[src/rtl/mux_rr_scheduler_pkg.sv]
// mux_sched_pkg: shared types, default sizes and the round-robin search
// helper for the mux_rr_scheduler block.
//
// Contents:
//   state_t        scheduler FSM states (IDLE, GRANTED)
//   DEFAULT_*      default requester count, data width and burst limit
//   MAX_N          largest supported requester count
//   next_rr_index  first requesting index at or above ptr, wrapping at n
package mux_sched_pkg;

    localparam int DEFAULT_N         = 4;
    localparam int DEFAULT_W         = 8;
    localparam int DEFAULT_MAX_BURST = 8;
    localparam int MAX_N             = 16;

    typedef enum logic {
        IDLE    = 1'b0,
        GRANTED = 1'b1
    } state_t;

    // Searches ptr, ptr+1, ... n-1, 0, ... ptr-1 and returns the first index
    // whose request bit is set. If nothing is requesting, ptr is returned and
    // the caller is expected not to use it.
    function automatic logic [3:0] next_rr_index(input logic [MAX_N-1:0] req,
                                                 input logic [3:0]       ptr,
                                                 input int               n);
        logic [3:0] idx;
        logic       found;
        int         cand;
        idx   = ptr;
        found = 1'b0;
        cand  = 0;
        for (int k = 0; k < MAX_N; k++) begin
            if (k < n) begin
                cand = int'(ptr) + k;
                if (cand >= n) begin
                    cand = cand - n;
                end
                if (!found && req[cand[3:0]]) begin
                    idx   = cand[3:0];
                    found = 1'b1;
                end
            end
        end
        return idx;
    endfunction

endpackage

[src/rtl/mux_rr_scheduler_if.sv]
// mux_rr_scheduler_if: bundles the requester side and the downstream output
// stage of the round-robin scheduler.
//
// Signals:
//   req, req_last, data_in   per-requester request, last-beat flag, packed data
//   grant                    one-hot grant, also the ready to each requester
//   select, busy             current/most recent grantee index, burst active
//   data_out, out_valid      registered output beat toward the consumer
//   out_ready                consumer accepts the beat
//
// Modports: master = the scheduler, slave = requesters plus consumer.
interface mux_rr_scheduler_if
    import mux_sched_pkg::*;
#(
    parameter int N     = DEFAULT_N,
    parameter int W     = DEFAULT_W,
    parameter int SEL_W = $clog2(N)
);
    logic [N-1:0]     req;
    logic [N-1:0]     req_last;
    logic [N*W-1:0]   data_in;
    logic [N-1:0]     grant;
    logic [SEL_W-1:0] select;
    logic             busy;
    logic [W-1:0]     data_out;
    logic             out_valid;
    logic             out_ready;

    modport master (
        input  req, req_last, data_in, out_ready,
        output grant, select, busy, data_out, out_valid
    );

    modport slave (
        output req, req_last, data_in, out_ready,
        input  grant, select, busy, data_out, out_valid
    );

endinterface

[src/rtl/mux_rr_scheduler_mux.sv]
// mux_n_to_1: purely combinational N-to-1 data selector.
//
// Ports:
//   data_in   N*W packed inputs, input i at [i*W +: W]
//   sel       index of the input to forward
//   data_out  selected slice, or 0 when sel >= N
module mux_n_to_1
    import mux_sched_pkg::*;
#(
    parameter int N     = DEFAULT_N,
    parameter int W     = DEFAULT_W,
    parameter int SEL_W = $clog2(N)
) (
    input  logic [N*W-1:0]   data_in,
    input  logic [SEL_W-1:0] sel,
    output logic [W-1:0]     data_out
);

    // Compare against every legal index so a non-power-of-two N still
    // yields zero for the unused select codes.
    always_comb begin
        data_out = '0;
        for (int i = 0; i < N; i++) begin
            if (sel == SEL_W'(i)) begin
                data_out = data_in[i*W +: W];
            end
        end
    end

endmodule

[src/rtl/mux_rr_scheduler.sv]
// mux_rr_scheduler: round-robin scheduler sharing one N-to-1 data mux among
// N requesters. A grantee keeps the mux for one burst, ended by its last-beat
// flag or after MAX_BURST beats; each beat is registered into an output stage
// with a valid/ready handshake. One arbitration bubble separates bursts.
//
// Ports:
//   clk   clock, rising edge
//   rst   asynchronous active-high reset
//   bus   mux_rr_scheduler_if.master (req/req_last/data_in/out_ready in,
//         grant/select/busy/data_out/out_valid out)
//
// Optional build macro MUX_SCHED_TIMEOUT_EN: releases a grant whose owner has
// left its request low for TIMEOUT consecutive cycles. Without it the grant is
// held until a last beat or the burst limit.
module mux_rr_scheduler
    import mux_sched_pkg::*;
#(
    parameter int N         = DEFAULT_N,
    parameter int W         = DEFAULT_W,
    parameter int SEL_W     = $clog2(N),
    parameter int MAX_BURST = DEFAULT_MAX_BURST,
    parameter int TIMEOUT   = 16
) (
    input logic             clk,
    input logic             rst,
    mux_rr_scheduler_if.master bus
);

    localparam int CNT_W = 8;

    if (N < 2 || N > MAX_N || MAX_BURST < 1 || MAX_BURST > 255 || TIMEOUT < 1) begin : g_bad_params
        $error("mux_rr_scheduler: parameter out of legal range");
    end

    state_t           state, state_next;
    logic [SEL_W-1:0] ptr, ptr_next;
    logic [SEL_W-1:0] sel, sel_next;
    logic [CNT_W-1:0] beat_cnt, beat_next;
    logic [W-1:0]     data_q, data_sel;
    logic             out_valid_q;
    logic             can_accept, xfer, last_beat, release_burst;
    logic [SEL_W-1:0] arb_idx, released_ptr;
    logic             timed_out;

    mux_n_to_1 #(.N(N), .W(W), .SEL_W(SEL_W)) u_mux (
        .data_in  (bus.data_in),
        .sel      (sel),
        .data_out (data_sel)
    );

`ifdef MUX_SCHED_TIMEOUT_EN
    localparam int IDLE_W = $clog2(TIMEOUT + 1);
    logic [IDLE_W-1:0] idle_cnt;

    assign timed_out = (state == GRANTED) && !bus.req[sel] &&
                       (idle_cnt == IDLE_W'(TIMEOUT - 1));

    // Counts consecutive granted cycles in which the owner is not requesting.
    always_ff @(posedge clk or posedge rst) begin
        if (rst) begin
            idle_cnt <= '0;
        end else if (state != GRANTED || bus.req[sel] || timed_out) begin
            idle_cnt <= '0;
        end else begin
            idle_cnt <= idle_cnt + IDLE_W'(1);
        end
    end
`else
    assign timed_out = 1'b0;
`endif

    // Next-state logic: arbitration in IDLE, beat counting and release in
    // GRANTED. The released index becomes lowest priority by moving ptr past it.
    always_comb begin
        state_next   = state;
        ptr_next     = ptr;
        sel_next     = sel;
        beat_next    = beat_cnt;
        can_accept   = !out_valid_q || bus.out_ready;
        xfer         = (state == GRANTED) && bus.req[sel] && can_accept;
        last_beat    = bus.req_last[sel] || (beat_cnt == CNT_W'(MAX_BURST - 1));
        release_burst = (xfer && last_beat) || timed_out;
        released_ptr = (sel == SEL_W'(N - 1)) ? '0 : sel + SEL_W'(1);
        arb_idx      = SEL_W'(next_rr_index(MAX_N'(bus.req), 4'(ptr), N));
        case (state)
            IDLE: begin
                if (|bus.req) begin
                    state_next = GRANTED;
                    sel_next   = arb_idx;
                    beat_next  = '0;
                end
            end
            GRANTED: begin
                if (xfer) begin
                    beat_next = beat_cnt + CNT_W'(1);
                end
                if (release_burst) begin
                    state_next = IDLE;
                    ptr_next   = released_ptr;
                end
            end
            default: begin
                state_next = IDLE;
            end
        endcase
    end

    // Scheduler state registers.
    always_ff @(posedge clk or posedge rst) begin
        if (rst) begin
            state    <= IDLE;
            ptr      <= '0;
            sel      <= '0;
            beat_cnt <= '0;
        end else begin
            state    <= state_next;
            ptr      <= ptr_next;
            sel      <= sel_next;
            beat_cnt <= beat_next;
        end
    end

    // Output stage: a new beat overwrites one being popped in the same cycle,
    // which keeps a burst at one beat per cycle.
    always_ff @(posedge clk or posedge rst) begin
        if (rst) begin
            data_q      <= '0;
            out_valid_q <= 1'b0;
        end else if (xfer) begin
            data_q      <= data_sel;
            out_valid_q <= 1'b1;
        end else begin
            out_valid_q <= out_valid_q && !bus.out_ready;
        end
    end

    assign bus.grant     = ((state == GRANTED) && can_accept) ? (N'(1) << sel) : '0;
    assign bus.select    = sel;
    assign bus.busy      = (state == GRANTED);
    assign bus.data_out  = data_q;
    assign bus.out_valid = out_valid_q;

endmodule
[src/flat_wrapper.sv]
// flat-port wrapper written by rule: the top's interface ports become plain ports
module mux_rr_scheduler_flat import mux_sched_pkg::*;
#(
    parameter int N         = DEFAULT_N,
    parameter int W         = DEFAULT_W,
    parameter int SEL_W     = $clog2(N),
    parameter int MAX_BURST = DEFAULT_MAX_BURST,
    parameter int TIMEOUT   = 16
)
  (clk, rst, bus_req, bus_req_last, bus_data_in, bus_out_ready, bus_grant, bus_select, bus_busy, bus_data_out, bus_out_valid);
  mux_rr_scheduler_if #(.N(N), .W(W), .SEL_W(SEL_W)) bus_i ();
  input logic clk;
  input logic rst;
  input wire logic [$bits(bus_i.req)-1:0] bus_req;
  input wire logic [$bits(bus_i.req_last)-1:0] bus_req_last;
  input wire logic [$bits(bus_i.data_in)-1:0] bus_data_in;
  input wire logic [$bits(bus_i.out_ready)-1:0] bus_out_ready;
  output wire logic [$bits(bus_i.grant)-1:0] bus_grant;
  output wire logic [$bits(bus_i.select)-1:0] bus_select;
  output wire logic [$bits(bus_i.busy)-1:0] bus_busy;
  output wire logic [$bits(bus_i.data_out)-1:0] bus_data_out;
  output wire logic [$bits(bus_i.out_valid)-1:0] bus_out_valid;
  assign bus_i.req = bus_req;
  assign bus_i.req_last = bus_req_last;
  assign bus_i.data_in = bus_data_in;
  assign bus_i.out_ready = bus_out_ready;
  assign bus_grant = bus_i.grant;
  assign bus_select = bus_i.select;
  assign bus_busy = bus_i.busy;
  assign bus_data_out = bus_i.data_out;
  assign bus_out_valid = bus_i.out_valid;
  mux_rr_scheduler #(.N(N), .W(W), .SEL_W(SEL_W), .MAX_BURST(MAX_BURST), .TIMEOUT(TIMEOUT)) u_core (.clk(clk), .rst(rst), .bus(bus_i));
endmodule
[config.mk]
export PLATFORM = asap7
export DESIGN_NAME = mux_rr_scheduler_flat
export DESIGN_NICKNAME = d
export VERILOG_FILES = /design/src/rtl/mux_rr_scheduler_pkg.sv /design/src/rtl/mux_rr_scheduler_if.sv /design/src/rtl/mux_rr_scheduler_mux.sv /design/src/rtl/mux_rr_scheduler.sv /design/src/flat_wrapper.sv
export SDC_FILE = /design/constraint.sdc
export NUM_CORES = 1
export LEC_CHECK = 0
export BUFFER_PORTS_ARGS = -buffer_cell BUFx3_ASAP7_75t_R
export CAP_MARGIN = 5
export CORE_ASPECT_RATIO = 1.2
export CORE_MARGIN = 1
export CORE_UTILIZATION = 58
export CORNER = TC
export CTS_BUF_LIST = BUFx2_ASAP7_75t_R
export CTS_CLUSTER_DIAMETER = 10
export CTS_CLUSTER_SIZE = 12
export DETAILED_ROUTE_END_ITERATION = 10
export PLACE_DENSITY = 0.92
export SKIP_CTS_REPAIR_TIMING = 1
export SYNTH_ARGS = -nofsm -noshare
export SYNTH_HDL_FRONTEND = slang
export SYNTH_SLANG_ARGS = --single-unit
[constraint.sdc]
# times in ps, capacitances in fF
create_clock -name clk -period 443 [get_ports clk]
set_input_delay 22.15 -clock clk [delete_from_list [all_inputs] [get_ports clk]]
set_output_delay 22.15 -clock clk [all_outputs]
set_load 2 [all_outputs]
[asap7_excerpts/config.mk]
# Excerpt of asap7/config.mk
# A value set with ?= is a default, which the design's own settings replace.
export DONT_USE_CELLS          = *x1p*_ASAP7* *xp*_ASAP7*
export DONT_USE_CELLS          += SDF* ICG*
export IO_PLACER_H             ?= M4
export IO_PLACER_V             ?= M5
export MIN_ROUTING_LAYER       ?= M2
export MIN_CLK_ROUTING_LAYER   ?= M4
export MAX_ROUTING_LAYER       ?= M7
[asap7_excerpts/tech.lef]
# Excerpt of asap7/lef/asap7_tech_1x_201209.lef
LAYER M2
  TYPE ROUTING ;
  DIRECTION HORIZONTAL ;
  WIDTH 0.018 ;
  PITCH 0.045 0.036 ;
END M2
LAYER M3
  TYPE ROUTING ;
  DIRECTION VERTICAL ;
  PITCH 0.036 ;
  WIDTH 0.018 ;
END M3
LAYER M4
  TYPE ROUTING ;
  DIRECTION HORIZONTAL ;
  PITCH 0.048 ;
  WIDTH 0.024 ;
END M4
LAYER M5
  TYPE ROUTING ;
  DIRECTION VERTICAL ;
  PITCH 0.048 ;
  WIDTH 0.024 ;
END M5
LAYER M6
  TYPE ROUTING ;
  DIRECTION HORIZONTAL ;
  PITCH 0.064 ;
  WIDTH 0.032 ;
END M6
LAYER M7
  TYPE ROUTING ;
  DIRECTION VERTICAL ;
  PITCH 0.064 ;
  WIDTH 0.032 ;
  TYPE ROUTING ;
  DIRECTION VERTICAL ;
END M7
# Excerpt of asap7/lef/asap7sc7p5t_28_R_1x_220121a.lef
SITE asap7sc7p5t
  CLASS CORE ;
  SIZE 0.054 BY 0.270 ;
END asap7sc7p5t
[asap7_excerpts/setRC.tcl]
# Excerpt of asap7/setRC.tcl
# Resistance in kohm and capacitance in fF, per um of wire. Final timing uses extracted values instead.
set_layer_rc -layer M2 -resistance 4.62311E-02 -capacitance 1.84542E-01
set_layer_rc -layer M3 -resistance 3.63251E-02 -capacitance 1.53955E-01
set_layer_rc -layer M4 -resistance 2.03083E-02 -capacitance 1.89434E-01
set_layer_rc -layer M5 -resistance 1.93005E-02 -capacitance 1.71593E-01
set_layer_rc -layer M6 -resistance 1.18619E-02 -capacitance 1.76146E-01
set_layer_rc -layer M7 -resistance 1.25311E-02 -capacitance 1.47030E-01
set_wire_rc -signal -resistance 3.23151E-02 -capacitance 1.73323E-01
set_wire_rc -clock -resistance 5.13971E-02 -capacitance 1.44549E-01
[asap7_excerpts/cells.lib]
/* Excerpt of the cell library that the flow read, with its values unchanged. Cells: for some kinds
   of gate, the type with the most total area after synthesis of the first run. Some cells of the
   worst setup path after layout of the first run are included. Delay tables are given for some arcs
   of that path. Of an arc's conditions, only those that set its delay on the path are kept. Units
   and nominal conditions, the same in each file, are given once. Other cells, attributes and tables
   are omitted. */
/* asap7/lib/NLDM/asap7sc7p5t_AO_RVT_TT_nldm_211120.lib.gz */
library (asap7sc7p5t_AO_RVT_TT_nldm_211120) {
  delay_model : table_lookup;
  capacitive_load_unit (1,ff);
  leakage_power_unit : "1pW";
  time_unit : "1ps";
  voltage_unit : "1V";
  nom_temperature : 25;
  nom_voltage : 0.7;
  operating_conditions (PVT_0P7V_25C) {
    process : 1;
    temperature : 25;
    voltage : 0.7;
  }
  lu_table_template (delay_template_7x7_x1) {
    variable_1 : input_net_transition;
    variable_2 : total_output_net_capacitance;
  }
  cell (AOI22x1_ASAP7_75t_R) {
    area : 0.1458;
    pin (Y) {
      direction : output;
      function : "(!A1 * !B1) + (!A1 * !B2) + (!A2 * !B1) + (!A2 * !B2)";
      timing () {
        related_pin : "A2";
        timing_sense : negative_unate;
        timing_type : combinational;
        when : "(A1 * !B1 * B2)";
        cell_rise (delay_template_7x7_x1) {
          index_1 ("5, 10, 20, 40, 80, 160, 320");
          index_2 ("0.72, 1.44, 2.88, 5.76, 11.52, 23.04, 46.08");
          values ( \
            "11.3973, 14.3248, 20.0418, 31.2917, 53.6146, 98.1364, 187.098", \
            "12.8441, 15.8025, 21.5058, 32.812, 55.1667, 99.6846, 188.643", \
            "15.9519, 18.8984, 24.661, 35.9569, 58.3573, 102.889, 191.824", \
            "20.5719, 24.5059, 31.2411, 42.7246, 65.1751, 109.65, 198.319", \
            "26.7299, 32.0124, 40.9918, 55.3577, 78.5256, 122.99, 211.499", \
            "35.2731, 42.1857, 54.1904, 73.4535, 103.488, 150.671, 238.938", \
            "47.2682, 56.2948, 71.9605, 97.6858, 137.534, 198.793, 294.836" \
          );
        }
      }
    }
    pin (A1) {
      direction : input;
      capacitance : 1.07125;
      rise_capacitance : 1.07125;
      fall_capacitance : 1.05369;
    }
    pin (A2) {
      direction : input;
      capacitance : 1.20547;
      rise_capacitance : 1.20541;
      fall_capacitance : 1.20547;
    }
    pin (B1) {
      direction : input;
      capacitance : 0.977455;
      rise_capacitance : 0.977455;
      fall_capacitance : 0.976512;
    }
    pin (B2) {
      direction : input;
      capacitance : 1.12135;
      rise_capacitance : 1.10734;
      fall_capacitance : 1.12135;
    }
  }
}
/* asap7/lib/NLDM/asap7sc7p5t_INVBUF_RVT_TT_nldm_220122.lib.gz */
library (asap7sc7p5t_INVBUF_RVT_TT_nldm_211120) {
  lu_table_template (delay_template_7x7_x1) {
    variable_1 : input_net_transition;
    variable_2 : total_output_net_capacitance;
  }
  cell (BUFx3_ASAP7_75t_R) {
    area : 0.08748;
    pin (Y) {
      direction : output;
      function : "A";
      timing () {
        related_pin : "A";
        timing_sense : positive_unate;
        timing_type : combinational;
        cell_rise (delay_template_7x7_x1) {
          index_1 ("5, 10, 20, 40, 80, 160, 320");
          index_2 ("1.44, 2.88, 5.76, 11.52, 23.04, 46.08, 92.16");
          values ( \
            "15.3359, 17.743, 21.9643, 29.8402, 45.2127, 75.7325, 136.685", \
            "17.108, 19.5031, 23.7218, 31.6066, 46.9681, 77.5072, 138.462", \
            "20.3993, 22.7706, 26.961, 34.7612, 50.1283, 80.6707, 141.619", \
            "25.6271, 28.069, 32.3295, 40.228, 55.5787, 85.9752, 146.954", \
            "32.6833, 35.2581, 39.5581, 47.4627, 62.842, 93.3083, 154.336", \
            "41.9449, 44.8229, 49.3642, 57.2867, 72.6131, 103.187, 164.469", \
            "53.6869, 56.99, 62.0785, 70.2437, 85.4655, 115.86, 176.886" \
          );
        }
      }
    }
    pin (A) {
      direction : input;
      capacitance : 0.62959;
      rise_capacitance : 0.62959;
      fall_capacitance : 0.629566;
    }
  }
  cell (INVx1_ASAP7_75t_R) {
    area : 0.04374;
    leakage_power () {
      value : 51.1588;
    }
    pin (Y) {
      direction : output;
      function : "!A";
      timing () {
        related_pin : "A";
        timing_sense : negative_unate;
        timing_type : combinational;
        cell_fall (delay_template_7x7_x1) {
          index_1 ("5, 10, 20, 40, 80, 160, 320");
          index_2 ("0.72, 1.44, 2.88, 5.76, 11.52, 23.04, 46.08");
          values ( \
            "6.00518, 8.39622, 13.0781, 22.4237, 41.1426, 78.379, 153.031", \
            "7.71302, 10.1596, 14.8368, 24.1492, 42.761, 80.0613, 154.617", \
            "10.1061, 13.3743, 18.4017, 27.697, 46.399, 83.5346, 158.105", \
            "13.269, 17.8226, 24.5832, 35.049, 53.655, 90.7296, 165.181", \
            "17.3575, 23.7179, 33.1966, 47.1425, 68.0362, 105.158, 179.514", \
            "22.5185, 31.2389, 44.3655, 63.7283, 92.1292, 134.491, 208.906", \
            "28.6074, 40.4989, 58.5851, 85.3283, 124.678, 182.428, 267.697" \
          );
        }
      }
    }
    pin (A) {
      direction : input;
      capacitance : 0.619928;
      rise_capacitance : 0.619928;
      fall_capacitance : 0.619647;
    }
  }
}
/* asap7/lib/NLDM/asap7sc7p5t_OA_RVT_TT_nldm_211120.lib.gz */
library (asap7sc7p5t_OA_RVT_TT_nldm_211120) {
  cell (OA211x2_ASAP7_75t_R) {
    area : 0.11664;
    leakage_power () {
      value : 158.446;
    }
    pin (Y) {
      direction : output;
      function : "(A1 * B * C) + (A2 * B * C)";
    }
    pin (A1) {
      direction : input;
      capacitance : 0.488092;
      rise_capacitance : 0.483123;
      fall_capacitance : 0.488092;
    }
    pin (A2) {
      direction : input;
      capacitance : 0.516908;
      rise_capacitance : 0.516651;
      fall_capacitance : 0.516908;
    }
    pin (B) {
      direction : input;
      capacitance : 0.393812;
      rise_capacitance : 0.393812;
      fall_capacitance : 0.387549;
    }
    pin (C) {
      direction : input;
      capacitance : 0.404454;
      rise_capacitance : 0.404454;
      fall_capacitance : 0.395856;
    }
  }
}
/* asap7/lib/NLDM/asap7sc7p5t_SEQ_RVT_TT_nldm_220123.lib */
library (asap7sc7p5t_SEQ_RVT_TT_nldm_220123) {
  cell (DFFASRHQNx1_ASAP7_75t_R) {
    area : 0.37908;
    leakage_power () {
      value : 288.555;
    }
    pin (QN) {
      direction : output;
      function : "IQN";
    }
    pin (CLK) {
      direction : input;
      capacitance : 0.462899;
      rise_capacitance : 0.462899;
      fall_capacitance : 0.461096;
    }
    pin (D) {
      direction : input;
      capacitance : 0.561679;
      rise_capacitance : 0.561679;
      fall_capacitance : 0.558755;
    }
    pin (RESETN) {
      direction : input;
      capacitance : 0.73979;
      rise_capacitance : 0.73979;
      fall_capacitance : 0.737324;
    }
    pin (SETN) {
      direction : input;
      capacitance : 1.07945;
      rise_capacitance : 1.07724;
      fall_capacitance : 1.07945;
    }
    ff (IQN,IQNN) {
      clear : "!SETN";
      clocked_on : "CLK";
      next_state : "!D";
      preset : "!RESETN";
    }
  }
}
/* asap7/lib/NLDM/asap7sc7p5t_SIMPLE_RVT_TT_nldm_211120.lib.gz */
library (asap7sc7p5t_SIMPLE_RVT_TT_nldm_211120) {
  cell (NAND2x1_ASAP7_75t_R) {
    area : 0.08748;
    leakage_power () {
      value : 91.2355;
    }
    pin (Y) {
      direction : output;
      function : "(!A) + (!B)";
    }
    pin (A) {
      direction : input;
      capacitance : 0.990183;
      rise_capacitance : 0.990183;
      fall_capacitance : 0.953971;
    }
    pin (B) {
      direction : input;
      capacitance : 0.990331;
      rise_capacitance : 0.988843;
      fall_capacitance : 0.990331;
    }
  }
  cell (OR3x1_ASAP7_75t_R) {
    area : 0.08748;
    leakage_power () {
      value : 98.7865;
    }
    pin (Y) {
      direction : output;
      function : "(A) + (B) + (C)";
    }
    pin (A) {
      direction : input;
      capacitance : 0.591509;
      rise_capacitance : 0.591509;
      fall_capacitance : 0.589412;
    }
    pin (B) {
      direction : input;
      capacitance : 0.553062;
      rise_capacitance : 0.541743;
      fall_capacitance : 0.553062;
    }
    pin (C) {
      direction : input;
      capacitance : 0.553348;
      rise_capacitance : 0.540973;
      fall_capacitance : 0.553348;
    }
  }
}
## Word-level counts from Yosys, hierarchy flattened

Index checks and enable logic that the tools add are counted.

- Eq/ne operators: 6
- Bitwise gates (word level): 1
- Multiply operators: 0
- $add $sub $neg: 9
- Multiplexer cells: 36
- $lt $le $gt $ge: 9
- Reduce and logical (&&, ||, !) cells: 20
- Shift operators: 1
- Divide/modulo/power cells: 0

Operator list:

| kind | number |
|---|---|
| $ge A32 B4 Y1 const B | 3 |
| $mux W8 | 6 |
| $lt A4 B5 Y1 const B | 4 |
| $mux W4 | 5 |
| $bmux W1 S4 | 4 |
| $pmux W8 S2 | 1 |
| $mux W1 | 12 |
| $sub A4 B4 Y4 const B | 3 |
| $mux W2 | 5 |
| $add A8 B1 Y8 const B | 1 |
| $eq A8 B3 Y1 const B | 1 |
| $logic_and A1 B1 Y1 | 8 |
| $add A2 B2 Y3 const B | 2 |
| $reduce_and A2 Y1 | 3 |
| $logic_not A1 Y1 | 5 |
| $bmux W1 S2 | 2 |
| $eq A2 B2 Y1 const B | 2 |
| $reduce_or A4 Y1 | 1 |
| $shl A1 B2 Y4 const A | 1 |
| $sub A2 B3 Y4 const B | 1 |
| $add A2 B1 Y3 const B | 1 |
| $ge A2 B3 Y1 const B | 1 |
| $lt A2 B3 Y1 const B | 1 |
| $add A2 B1 Y2 const B | 1 |
| other kinds (7) | 8 |

- Memory bits (read-only): 0
- Bits of input ports: 43
- Bits in latches: 0
- Memories kept: 0
- Logic and storage cells: 88
- Memory bits (writable): 0
- Output and inout bits: 16
- Bits in registers: 22

## Logic depth before layout (Yosys ltp)

Gate-level depths: netlist of the first run.

- Word-level depth: 14
- Depth in mapped cells: 7
- Depth with buffers taken out: 5

## Cells and area by module

A second synthesis of the first run with hierarchy kept.

- Cells, all modules: 196
- Area total of the unflattened synthesis: 24.217 um^2

Modules (own cells, without submodules):

| module | instances | cells each | area each (um^2) | seq. area each (um^2) |
|---|---|---|---|---|
| mux_rr_scheduler | 1 | 136 | 18.677 | 8.340 |
| mux_n_to_1 | 1 | 60 | 5.540 | 0.000 |

## Worst setup path after synthesis of the first run

No wires, ideal clock.

- Kind: register -> register
- Start point: register u_core.state, in the netlist u_core.bus.busy
- End point: register u_core.beat_cnt[3]
- Buffers on the path: 1
- Data required time: 414.8 ps
- Setup time: 28.2 ps
- Stages on the path, launching flop included: 7
- Arrival: 226.2 ps
- Slack: 188.6 ps
- Clock period less this slack: 254.4 ps
- Cell sequence: DFFASRHQNx1 -> INVx3 -> OA211x2 -> AOI22x1 -> BUFx3 -> NAND2x1 -> OAI21x1

- Word-level cells in the longest chain between the ends: 4
- Elaborated cells on any way between the ends: 7
- Classes of those cells: 2 x eq/ne; 1 x mux; 1 x bitwise; 3 x reduce/logical

Ends and longest elaborated chain:

| item | line | text |
|---|---|---|
| start, declared | mux_rr_scheduler.sv:35 | `state_t state, state_next;` |
| start signal, assigned | mux_rr_scheduler.sv:116 | `state <= state_next;` |
| $logic_and A1 B1 Y1 (2 in series) | mux_rr_scheduler.sv:80 | `xfer = (state == GRANTED) && bus.req[sel] && can_accept;` |
| $ne A2 B2 Y1 (no line) | -- |  |
| $reduce_and A2 Y1 (no line) | -- |  |
| end signal, assigned | mux_rr_scheduler.sv:119 | `beat_cnt <= beat_next;` |
| end, declared | mux_rr_scheduler.sv:38 | `logic [CNT_W-1:0] beat_cnt, beat_next;` |

Several ways; a longest one is shown, not always the timed one.
A chain may end at the register's enable or synchronous reset.

## Final worst setup path of the first run

- Start point: register u_core.sel[1], in the netlist u_core.bus.select[1]
- End point: register u_core.beat_cnt[1]

- Word-level cells in the longest chain between the ends: 6

Ends and longest elaborated chain:

| item | line | text |
|---|---|---|
| start, declared | mux_rr_scheduler.sv:37 | `logic [SEL_W-1:0] sel, sel_next;` |
| start signal, assigned | mux_rr_scheduler.sv:118 | `sel <= sel_next;` |
| $bmux W1 S2 | mux_rr_scheduler.sv:80 |  |
| $mux W1 (not written as such) | mux_rr_scheduler.sv:80 |  |
| $logic_and A1 B1 Y1 (2 in series) | mux_rr_scheduler.sv:80 |  |
| $ne A2 B2 Y1 (no line) | -- |  |
| $reduce_and A2 Y1 (no line) | -- |  |

No other way between the ends. The select of a mux whose other input is x is not followed.

## Use of the excerpt's cells after synthesis of the first run

Cells by type:

| library cell | number | total area (um^2) |
|---|---|---|
| DFFASRHQNx1 | 22 | 8.340 |
| OA211x2 | 25 | 2.916 |
| NAND2x1 | 26 | 2.274 |
| INVx1 | 39 | 1.706 |
| OR3x1 | 14 | 1.225 |
| AOI22x1 | 3 | 0.437 |
| BUFx3 | 2 | 0.175 |
| other types (25) | 66 | 6.940 |
| total | 197 | 24.013 |

## Worst setup path after layout of the first run, arc by arc

Loads are pin plus wire capacitance. Wire resistance can move a delay away from a plain table lookup.

- Kind: register -> register
- Launch clock arrival: 47.9 ps

Arc by arc:

| library cell | arc | edge in and out | input wire delay (ps) | input transition (ps) | output load (fF) | arc delay (ps) | arrival at the output (ps) |
|---|---|---|---|---|---|---|---|
| DFFASRHQNx1 | CLK -> QN | rise -> rise | 0.0 | 39.3 | 8.23 | 99.7 | 147.6 |
| INVx1 | A -> Y | rise -> fall | 0.3 | 86.7 | 6.46 | 50.8 | 198.7 |
| OA211x2 | B -> Y | fall -> fall | 0.3 | 62.6 | 3.61 | 61.2 | 260.1 |
| AOI22x1 | A2 -> Y | fall -> rise | 0.2 | 23.6 | 11.42 | 58.3 | 318.6 |
| BUFx3 | A -> Y | rise -> rise | 1.5 | 110.8 | 9.17 | 47.8 | 367.9 |
| OAI21x1 | A2 -> Y | rise -> fall | 0.5 | 33.7 | 0.46 | 12.2 | 380.6 |
| OA211x2 | C -> Y | fall -> fall | 0.0 | 16.9 | 0.72 | 39.0 | 419.6 |

- Arrival: 419.7 ps
- Data required time: 487.4 ps
- Slack: 67.8 ps

==> key figures, run 1 <==
Synth
  • Ys async rst share: 100%
  • Synth top area cells: DFFASRHQNx1, OA211x2, NAND2x1
  • Yosys warnings: 1
  • Synth top area share: a little over a third
  • Leading area contributor after synthesis: DFFASRHQNx1
  • Synth cell types: 32
  • Simple-gate portion of the synthesized area: 21.6%
  • Primary FF master, synth: DFFASRHQNx1
  • Post-synthesis compound-gate area fraction: a little under a third
  • Register bit total from synthesis: 22
  • XOR/XNOR Fraction of Synth Area: less than 1%
  • Adder-cell share of the synthesized area: 0%
  • Mapped cell area: 24.0 um^2
  • Sequential share of the synthesized area: 34.7%
  • Largest family of logic cells by synthesized area: compound AO/OA/AOI/OAI gates
  • Syn Inst Count: between 150 and 200
  • Syn avg cell area: 0.122 um^2

STA
  • Final worst-path cycle share: a little over four fifths
  • Slew Limit Fails: 0
  • Slew @ Worst Pin: 187 ps
  • Slew margin rel.: between 40% and 50%
  • Final setup viols: 0
  • Skew final: around 4.6 ps
  • Final hold viol count: 0
  • Min cycle time layout: between 300 and 400 ps
  • Max frequency: 2670 MHz
  • Setup TNS: 0 ps
  • RSZ-0062 raised after global routing: false
  • Worst Slack Setup Final: 67.8 ps

Routing
  • Total length of routed M3 wires: approximately 230 um
  • Drt pass-1 iters: 2
  • DR top layer: M5
  • Antenna Nets Post-Route: 0
  • DRC errors left: 0
  • DR vias/cell: 6.16
  • Drt total wl: roughly 470 um
  • Initial DRC Count: 33
  • Wirelength per Cell: 1.46 um
  • Routed wl M4: 45 um
  • DR vias: between 1500 and 2000
  • Wl on M2: between 100 and 150 um

Pwr
  • Lkg Pwr: roughly 23 nW
  • Pwr Total: approximately 360 uW
  • Worst vdd ir: roughly 6200 uV
  • Pwr Density: approximately 12000 nW/um^2

Worst setup path
  • CP delay by family, top: compound AO/OA/AOI/OAI gates
  • Critical path type: register to register
  • CP Buf/Inv Count: 2
  • Data required, critical path: just under 500 ps
  • Worst path arrival time: ~420 ps
  • Most frequent CP cell: OA211x2
  • CP Launch Type: register
  • Slowest CP cell: DFFASRHQNx1
  • Slowest stage delay, CP: between 90 and 100 ps
  • Crit. End Element: register
  • Cell Chain, Critical Path: INVx1 -> OA211x2 -> AOI22x1 -> BUFx3 -> OAI21x1 -> OA211x2
  • Crit-path max FO: 13

Floorplan
  • Die ar.: 71.2 um^2
  • Boundary pin count: between 50 and 60
  • Chip height: 9.05 um
  • Die width: slightly below 8 um
  • Core Region: approximately 39 um^2
  • Initial Util: between 60% and 70%
  • Row count: 25

Placement
  • Place WS: around 76 ps
  • Placed Instances: approximately 320
  • Post-DP HPWL: 392 um
  • Routability Congestion: about 0.50
  • IO Port Bufs: slightly below 60

Finish
  • Commonest non-fill, non-tap cell in the layout: BUFx3
  • Diode count: 0
  • Area Growth Syn to Fin: 29.1%
  • Commonest non-fill, non-tap cells in the layout: BUFx3, INVx1, NAND2x1
  • Final Net Count: 317
  • Layout Cells excl Fill: about 320
  • Share of layout cells above drive strength 1: a little over two fifths

Global routing
  • Global-route wire length before repair: between 700 and 800 um
  • Total track usage: approximately 8.6%
  • Remaining Overflow, GRT: 0
  • Pin count of the biggest net entering global routing: 39
  • Vias in the first global route: between 1500 and 2000

Clocking
  • CTS Root Cell: BUFx2
  • Clock latency on the worst-skew pair: roughly 48 ps
  • Maximum clock insertion buffer count: 2
  • H-tree Lvls: 1
  • Sink Count: 22
  • CTS Buf Count: 3
  • TritonCTS clock tree: built
  • Clock transition at path regs: ~39 ps

Run status
  • Outcome: finished, final reports clean

Job
  • Max-cap viol count: 0

Hold path
  • Min-Delay Path Class: input port to register
-- flip-flops by register name, summed over array words and instances (netlist names) --
register / count
u_core.beat_cnt: 8
u_core.bus.data_out: 8
u_core.bus.select: 2
u_core.ptr: 2
u_core.bus.busy: 1
u_core.bus.out_valid: 1
-- layout make-up --
class / count / area (um^2)
Inverter: 41 / 1.84
Clock buffer: 3 / 0.219
Tie cell: 22 / 0.962
Fill cell: 220 / 8.37
Tap cell: 50 / 1.46
Multi-Input combinational cell: 121 / 12.7
Timing Repair Buffer: 63 / 5.47
Clock inverter: 1 / 0.0583
Sequential cell: 22 / 8.34
-- through the flow --
step                      hold slack (ps)  cell area, um^2  util, %
after CTS                           -23.8             30.8     78.2
after global placement               36.4             30.5     77.5
final                                10.2             31.0     78.7
after global routing                 8.02             31.0     78.7
after floorplan                      18.9             24.9        -
after detailed placement             36.3             30.5     77.5
-- tightest hold or removal path: cells and delay by family --
family | cells | cell delay, ps
buffers and inverters | 3 | 47
AO/OA/AOI/OAI | 1 | 8
-- cell families (layout without fill, tap and decap cells) --
family,count (synthesis),in the layout
AOI/OAI and AO/OA,63,63
xor gates and xnor gates,1,1
buffers and inverters,53,108
DFF,22,22
other,1,22
and+or+nand+nor,57,57
-- final timing paths --
check	start	endpoint	slack [ps]	cells after the start
worst max-delay path	u_core.bus.select[1]	u_core.beat_cnt[1]	68	6
worst min-delay path	bus_out_ready	u_core.bus.out_valid	10	4
worst max register to register	u_core.bus.select[1]	u_core.beat_cnt[1]	68	6
worst min register to register	u_core.bus.data_out[5]	u_core.bus.data_out[5]	54	1
max in group asynchronous	rst	u_core.bus.select[0]	396	2
min in group asynchronous	rst	u_core.bus.data_out[3]	12	2
-- synth_stat cells, types with 2 or more instances --
library cell,count
OA211x2,25
NAND2x1,26
OA21x2,5
AOI21x1,2
AO21x1,8
BUFx3,2
AOI22x1,3
OAI21x1,15
AND2x2,6
OR2x2,4
BUFx6f,2
BUFx4f,2
OR3x1,14
INVx1,39
DFFASRHQNx1,22
BUFx2,6
-- power by group --
| group | switching (mW) | leakage, nW | internal [mW] |
|---|---|---|---|
| logic | 0.116 | 18.9 | 0.112 |
| registers | 0.0284 | 3.64 | 0.0818 |
| clock network | 0.0182 | 0.256 | 0.00765 |
| total | 0.163 | 22.8 | 0.201 |
-- routing by layer --
layer / vias up / GRT usage, %
M7: - / 0
M6: 0 / 0
M5: 0 / 5.62
M4: 51 / 2.64
M3: 137 / 17.2
M2: 1017 / 16.7
M1: 785 / -
(Power assumes the default switching activity.)
==> run 2: changes to the inputs <==
- CORE_UTILIZATION: 58 -> 54
- PLACE_DENSITY: 0.92 -> 0.87
- clock period: 443 -> 360 ps (I/O delays scaled with it)
==> key figures, run 2 (same netlist as run 1, synthesis figures left out) <==
Run status
  • Outcome: finished, final reports clean (unchanged)

Clocking
  • TritonCTS clock tree: built (unchanged)
  • CTS Buf Count: 3 (unchanged)
  • Clock latency on the worst-skew pair: 49 ps (was 48 ps)
  • Sink Count: 22 (unchanged)
  • H-tree Lvls: 1 (unchanged)
  • Clock transition at path regs: 41 ps (was 39 ps)
  • CTS Root Cell: BUFx2 (unchanged)
  • Maximum clock insertion buffer count: 2 (unchanged)

Worst setup path
  • Data required, critical path: 391 ps (was 487 ps)
  • Crit. End Element: register (unchanged)
  • RR Startpoint: u_core.bus.select[0] (was u_core.bus.select[1])
  • Crit-path max FO: 40 (was 13)
  • CP Launch Type: register (unchanged)
  • Worst path arrival time: 328 ps (was 420 ps)
  • Critical path type: register to register (unchanged)
  • CP Launch Point: u_core.bus.select[0] (was u_core.bus.select[1])

Global routing
  • Vias in the first global route: 1831 (was 1904)
  • Global-route wire length before repair: 824 um (was 770 um)
  • Total track usage: 8.47% (was 8.58%)
  • Remaining Overflow, GRT: 0 (unchanged)
  • Pin count of the biggest net entering global routing: 41 (was 39)

Pwr
  • Pwr Total: 452 uW (was 364 uW)
  • Sw Share: 44.9% (was 44.8%)
  • Internal power component: 249 uW (was 201 uW)
  • Lkg Pwr: 22.9 nW (was 22.8 nW)
  • Worst vdd ir: 4640 uV (was 6230 uV)
  • Combinational share of power: 64.0% (was 62.6%)
  • P_sw: 203 uW (was 163 uW)
  • Clock power share: 7.2% (was 7.1%)
  • Pwr Density: 14500 nW/um^2 (was 11700 nW/um^2)
  • Part of the power in registers: 28.9% (was 30.3%)

Floorplan
  • Initial Util: 56.6% (was 61.0%)
  • Core Region: 42.5 um^2 (was 39.4 um^2)
  • Row count: 26 (was 25)
  • Boundary pin count: 59 (unchanged)
  • Die ar.: 75.2 um^2 (was 71.2 um^2)
  • Die width: 8.09 um (was 7.87 um)
  • Chip height: 9.30 um (was 9.05 um)

Hold path
  • Hold_sp: bus_out_ready (unchanged)
  • Min-Delay Path Class: input port to register (unchanged)

STA
  • Final hold viol count: 0 (unchanged)
  • Skew final: 5.76 ps (was 4.57 ps)
  • Final setup viols: 0 (unchanged)
  • Min cycle time layout: 297 ps (was 375 ps)
  • Worst hold slack: 5.04 ps (was 10.2 ps)
  • Final worst-path cycle share: 82.6% (was 84.7%)
  • Slew @ Worst Pin: 188 ps (was 187 ps)
  • Setup TNS: 0 ps (unchanged)
  • RSZ-0062 raised after global routing: false (unchanged)
  • Max frequency: 3360 MHz (was 2670 MHz)
  • Slew Limit Fails: 0 (unchanged)
  • Slew margin rel.: 41.1% (was 41.5%)

Placement
  • Placed cell area: 30.6 um^2 (was 30.5 um^2)
  • IO Port Bufs: 58 (unchanged)
  • Routability Congestion: 0.500 (was 0.499)
  • Post-DP HPWL: 397 um (was 392 um)

Finish
  • Share of layout cells above drive strength 1: 42.3% (was 42.1%)
  • Commonest non-fill, non-tap cell in the layout: BUFx3 (unchanged)
  • Area of the multi-input gates: 12.7 um^2 (unchanged)
  • Area Growth Syn to Fin: 29.7% (was 29.1%)
  • Final Instance Area: 31.1 um^2 (was 31.0 um^2)
  • Fillers: 236 (was 220)
  • Diode count: 0 (unchanged)
  • Final Net Count: 318 (was 317)
  • Reg area: 8.34 um^2 (unchanged)
  • Commonest non-fill, non-tap cells in the layout: BUFx3, INVx1, NAND2x1 (unchanged)

Routing
  • Drt pass-1 iters: 4 (was 2)
  • Wirelength per Cell: 1.54 um (was 1.46 um)
  • DR vias/cell: 6.18 (was 6.16)
  • Drt total wl: 503 um (was 471 um)
  • Antenna Nets Post-Route: 0 (unchanged)
  • DRC errors left: 0 (unchanged)
  • Initial DRC Count: 33 (unchanged)
  • DR vias: 2015 (was 1990)

Job
  • Max-cap viol count: 0 (unchanged)
==> run 2: cell types whose count changed in the layout (fill, tap and decap cells not counted) <==
cell,before,now
BUFx3,60,61
==> run 2: final cells by class <==
class                   instances  share of cell area [%]
clock buffers                   3                   0.702
clock inverters                 1                   0.187
inverters                      41                    5.90
multi-input cells             121                    40.6
flip-flops and latches         22                    26.8
well taps                      52                    4.87
tie cells                      22                    3.09
repair buffers                 64                    17.8
==> run 2: critical path, cell delays in order, from the launching register on <==
cell         delay, ps
DFFASRHQNx1         76
BUFx3               60
NAND2x1             16
OA211x2             38
OA21x2              31
OA21x2              27
AOI21x1             13
==> run 2: routing by layer <==
layer  up-vias  GRT usage (%)  part of all wire [%]  routed length, um
M4          35           2.50                    10                 51
M5           0           4.88                   8.5                 43
M2        1050           17.9                    34                172
M1         787              -                     -                  -
M6           0              0                     0                  0
M7           -              0                     0                  0
M3         143           16.4                    47                235
==> run 2: power by group through the flow <==
stage	logic, mW	clock network [mW]	registers, mW
3_5_place_dp	0.289	0	0.133
5_1_grt	0.304	0.0337	0.133
6_report	0.289	0.0324	0.130
3_3_place_gp	0.286	0	0.132
4_1_cts	0.290	0.0322	0.130
2_1_floorplan	0.245	0	0.125
==> run 2: path summary, 6_finish.rpt <==
check | depth (start not counted) | endpoint | slack, ps
hold reg to reg | 1 | u_core.bus.data_out[4] | 54
max in group asynchronous | 2 | u_core.bus.out_valid | 319
setup reg to reg | 6 | u_core.ptr[1] | 63
hold / removal | 4 | u_core.bus.out_valid | 5
setup / recovery | 6 | u_core.ptr[1] | 63
min in group asynchronous | 2 | u_core.bus.data_out[4] | 7
==> run 2: metrics by stage <==
step / worst slack (ps) / instances / utilization [%]
3_5_place_dp: 69.3 / 319 / 72.2
5_1_grt: 58.6 / 326 / 73.4
6_report: 62.8 / 326 / 73.4
4_1_cts: 69.1 / 323 / 72.8
3_3_place_gp: 73.9 / 319 / 72.2
2_1_floorplan: 106 / 218 / -
==> run 3: changes to the inputs <==
- clock period: 360 -> 290 ps (I/O delays scaled with it)
==> key figures, run 3 (same netlist as run 1, synthesis figures left out) <==
Floorplan
  • Core Region: 42.5 um^2 (unchanged)
  • Initial Util: 56.6% (unchanged)
  • Row count: 26 (unchanged)
  • Boundary pin count: 59 (unchanged)
  • Die ar.: 75.2 um^2 (unchanged)
  • Chip height: 9.30 um (unchanged)
  • Die width: 8.09 um (unchanged)

Worst setup path
  • Data required, critical path: 324 ps (was 391 ps)
  • Critical path type: register to register (unchanged)
  • Crit. End Element: register (unchanged)
  • Worst path arrival time: 299 ps (was 328 ps)
  • Crit-path max FO: 40 (unchanged)
  • R2r endpoint: u_core.ptr[0] (was u_core.ptr[1])
  • R2R setup slack: 25 ps (was 63 ps)
  • CP Launch Type: register (unchanged)
  • Worst reg-to-reg path cell count: 6 (unchanged)
  • RR Startpoint: u_core.bus.select[0] (unchanged)

STA
  • Setup TNS: 0 ps (unchanged)
  • Slew Limit Fails: 0 (unchanged)
  • Max frequency: 3770 MHz (was 3360 MHz)
  • Final setup viols: 0 (unchanged)
  • Final worst-path cycle share: 91.5% (was 82.6%)
  • Slew margin rel.: 39.1% (was 41.1%)
  • Worst Slack Setup Final: 24.8 ps (was 62.8 ps)
  • Min cycle time layout: 265 ps (was 297 ps)
  • RSZ-0062 raised after global routing: false (unchanged)
  • Slew @ Worst Pin: 195 ps (was 188 ps)
  • Final hold viol count: 0 (unchanged)
  • Skew final: 4.95 ps (was 5.76 ps)

Job
  • Max-cap viol count: 0 (unchanged)

Routing
  • Drt total wl: 517 um (was 503 um)
  • DR vias: 2002 (was 2015)
  • Initial DRC Count: 53 (was 33)
  • DRC errors left: 0 (unchanged)
  • Antenna Nets Post-Route: 0 (unchanged)
  • Wirelength per Cell: 1.55 um (was 1.54 um)
  • Drt pass-1 iters: 4 (unchanged)
  • DR vias/cell: 6.01 (was 6.18)

Placement
  • Routability Congestion: 0.509 (was 0.500)
  • IO Port Bufs: 58 (unchanged)
  • Place WS: 31.5 ps (was 69.3 ps)
  • Post-DP HPWL: 420 um (was 397 um)

Finish
  • Commonest non-fill, non-tap cell in the layout: BUFx3 (unchanged)
  • Commonest non-fill, non-tap cells in the layout: BUFx3, INVx1, NAND2x1 (unchanged)
  • Reg area: 8.34 um^2 (unchanged)
  • Final Net Count: 325 (was 318)
  • Area of the multi-input gates: 12.7 um^2 (unchanged)
  • Final Util: 75.1% (was 73.4%)
  • Share of layout cells above drive strength 1: 43.8% (was 42.3%)
  • Fillers: 242 (was 236)
  • Diode count: 0 (unchanged)
  • Area Growth Syn to Fin: 32.7% (was 29.7%)

Clocking
  • Clock transition at path regs: 41 ps (about the same)
  • Sink Count: 22 (unchanged)
  • Maximum clock insertion buffer count: 2 (unchanged)
  • CTS Buf Count: 3 (unchanged)
  • TritonCTS clock tree: built (unchanged)
  • Clock latency on the worst-skew pair: 50 ps (was 49 ps)
  • H-tree Lvls: 1 (unchanged)
  • CTS Root Cell: BUFx2 (unchanged)

Global routing
  • Remaining Overflow, GRT: 0 (unchanged)
  • Vias in the first global route: 1955 (was 1831)
  • Pin count of the biggest net entering global routing: 41 (unchanged)
  • Total track usage: 8.83% (was 8.47%)
  • Global-route wire length before repair: 851 um (was 824 um)

Hold path
  • Min-Delay Path Class: input port to register (unchanged)
  • Hold Crit Depth: 4 (unchanged)
  • WHS Endpoint: u_core.bus.select[1] (was u_core.bus.out_valid)
  • Hold_sp: bus_req[1] (was bus_out_ready)

Run status
  • Outcome: finished, final reports clean (unchanged)

Pwr
  • Lkg Pwr: 24.0 nW (was 22.9 nW)
  • Worst vdd ir: 6050 uV (was 4640 uV)
  • Pwr Density: 18400 nW/um^2 (was 14500 nW/um^2)
==> run 3: cell count changes in the layout (fill, tap and decap cells not counted), sizes merged <==
cell and change:
BUF +7
==> run 3: per-stage QoR <==
| step | std cells | total power, mW | cell area [um^2] | hold WS (ps) |
|---|---|---|---|---|
| finish | 333 | 0.587 | 31.9 | 4.22 |
| global route | 333 | 0.611 | 31.9 | 4.07 |
| CTS | 329 | 0.585 | 31.6 | -33.2 |
| detailed placement | 325 | 0.546 | 31.3 | 29.3 |
| global placement | 325 | 0.540 | 31.3 | 28.7 |
| floorplan | 218 | 0.460 | 24.9 | 11.3 |
==> run 3: final cells by class <==
class,count,area share (%)
clock buffer,3,0.686
tap,52,4.76
inverter,41,5.76
multi-input combinational,121,39.7
clock inverter,1,0.229
tie,22,3.02
timing repair buffer,71,19.7
sequential,22,26.2
==> run 3: worst max path at each step <==
stage | from | to
finish | u_core.bus.select[0] | u_core.ptr[0]
global route | u_core.bus.select[0] | u_core.ptr[1]
detailed placement | u_core.bus.select[0] | u_core.ptr[1]
global placement | u_core.bus.select[0] | u_core.ptr[1]
floorplan | u_core.bus.busy | u_core.beat_cnt[3]
CTS | u_core.bus.select[0] | u_core.ptr[1]
==> run 3: power by group <==
group / internal [mW] / switching, mW / total, mW
Sequential: 0.125 / 0.0314 / 0.156
Combinational: 0.192 / 0.197 / 0.389
Clock: 0.0122 / 0.0294 / 0.0416
Total: 0.329 / 0.258 / 0.587
==> run 3: worst max-delay path, stage by stage (launching register included) <==
cell	delay [ps]
DFFASRHQNx1	81
BUFx6f	39
NAND2x1	23
OA211x2	29
OA21x2	28
OR3x1	20
OA21x2	22
==> run 3: routing by layer <==
layer	vias to the layer above	wire length (um)	track usage, %	part of all wire, %
M5	0	47	5.57	9.1
M3	109	251	17.0	49
M1	801	-	-	-
M4	36	41	2.28	7.9
M6	0	0	0	0
M7	-	0	0	0
M2	1056	175	18.5	34
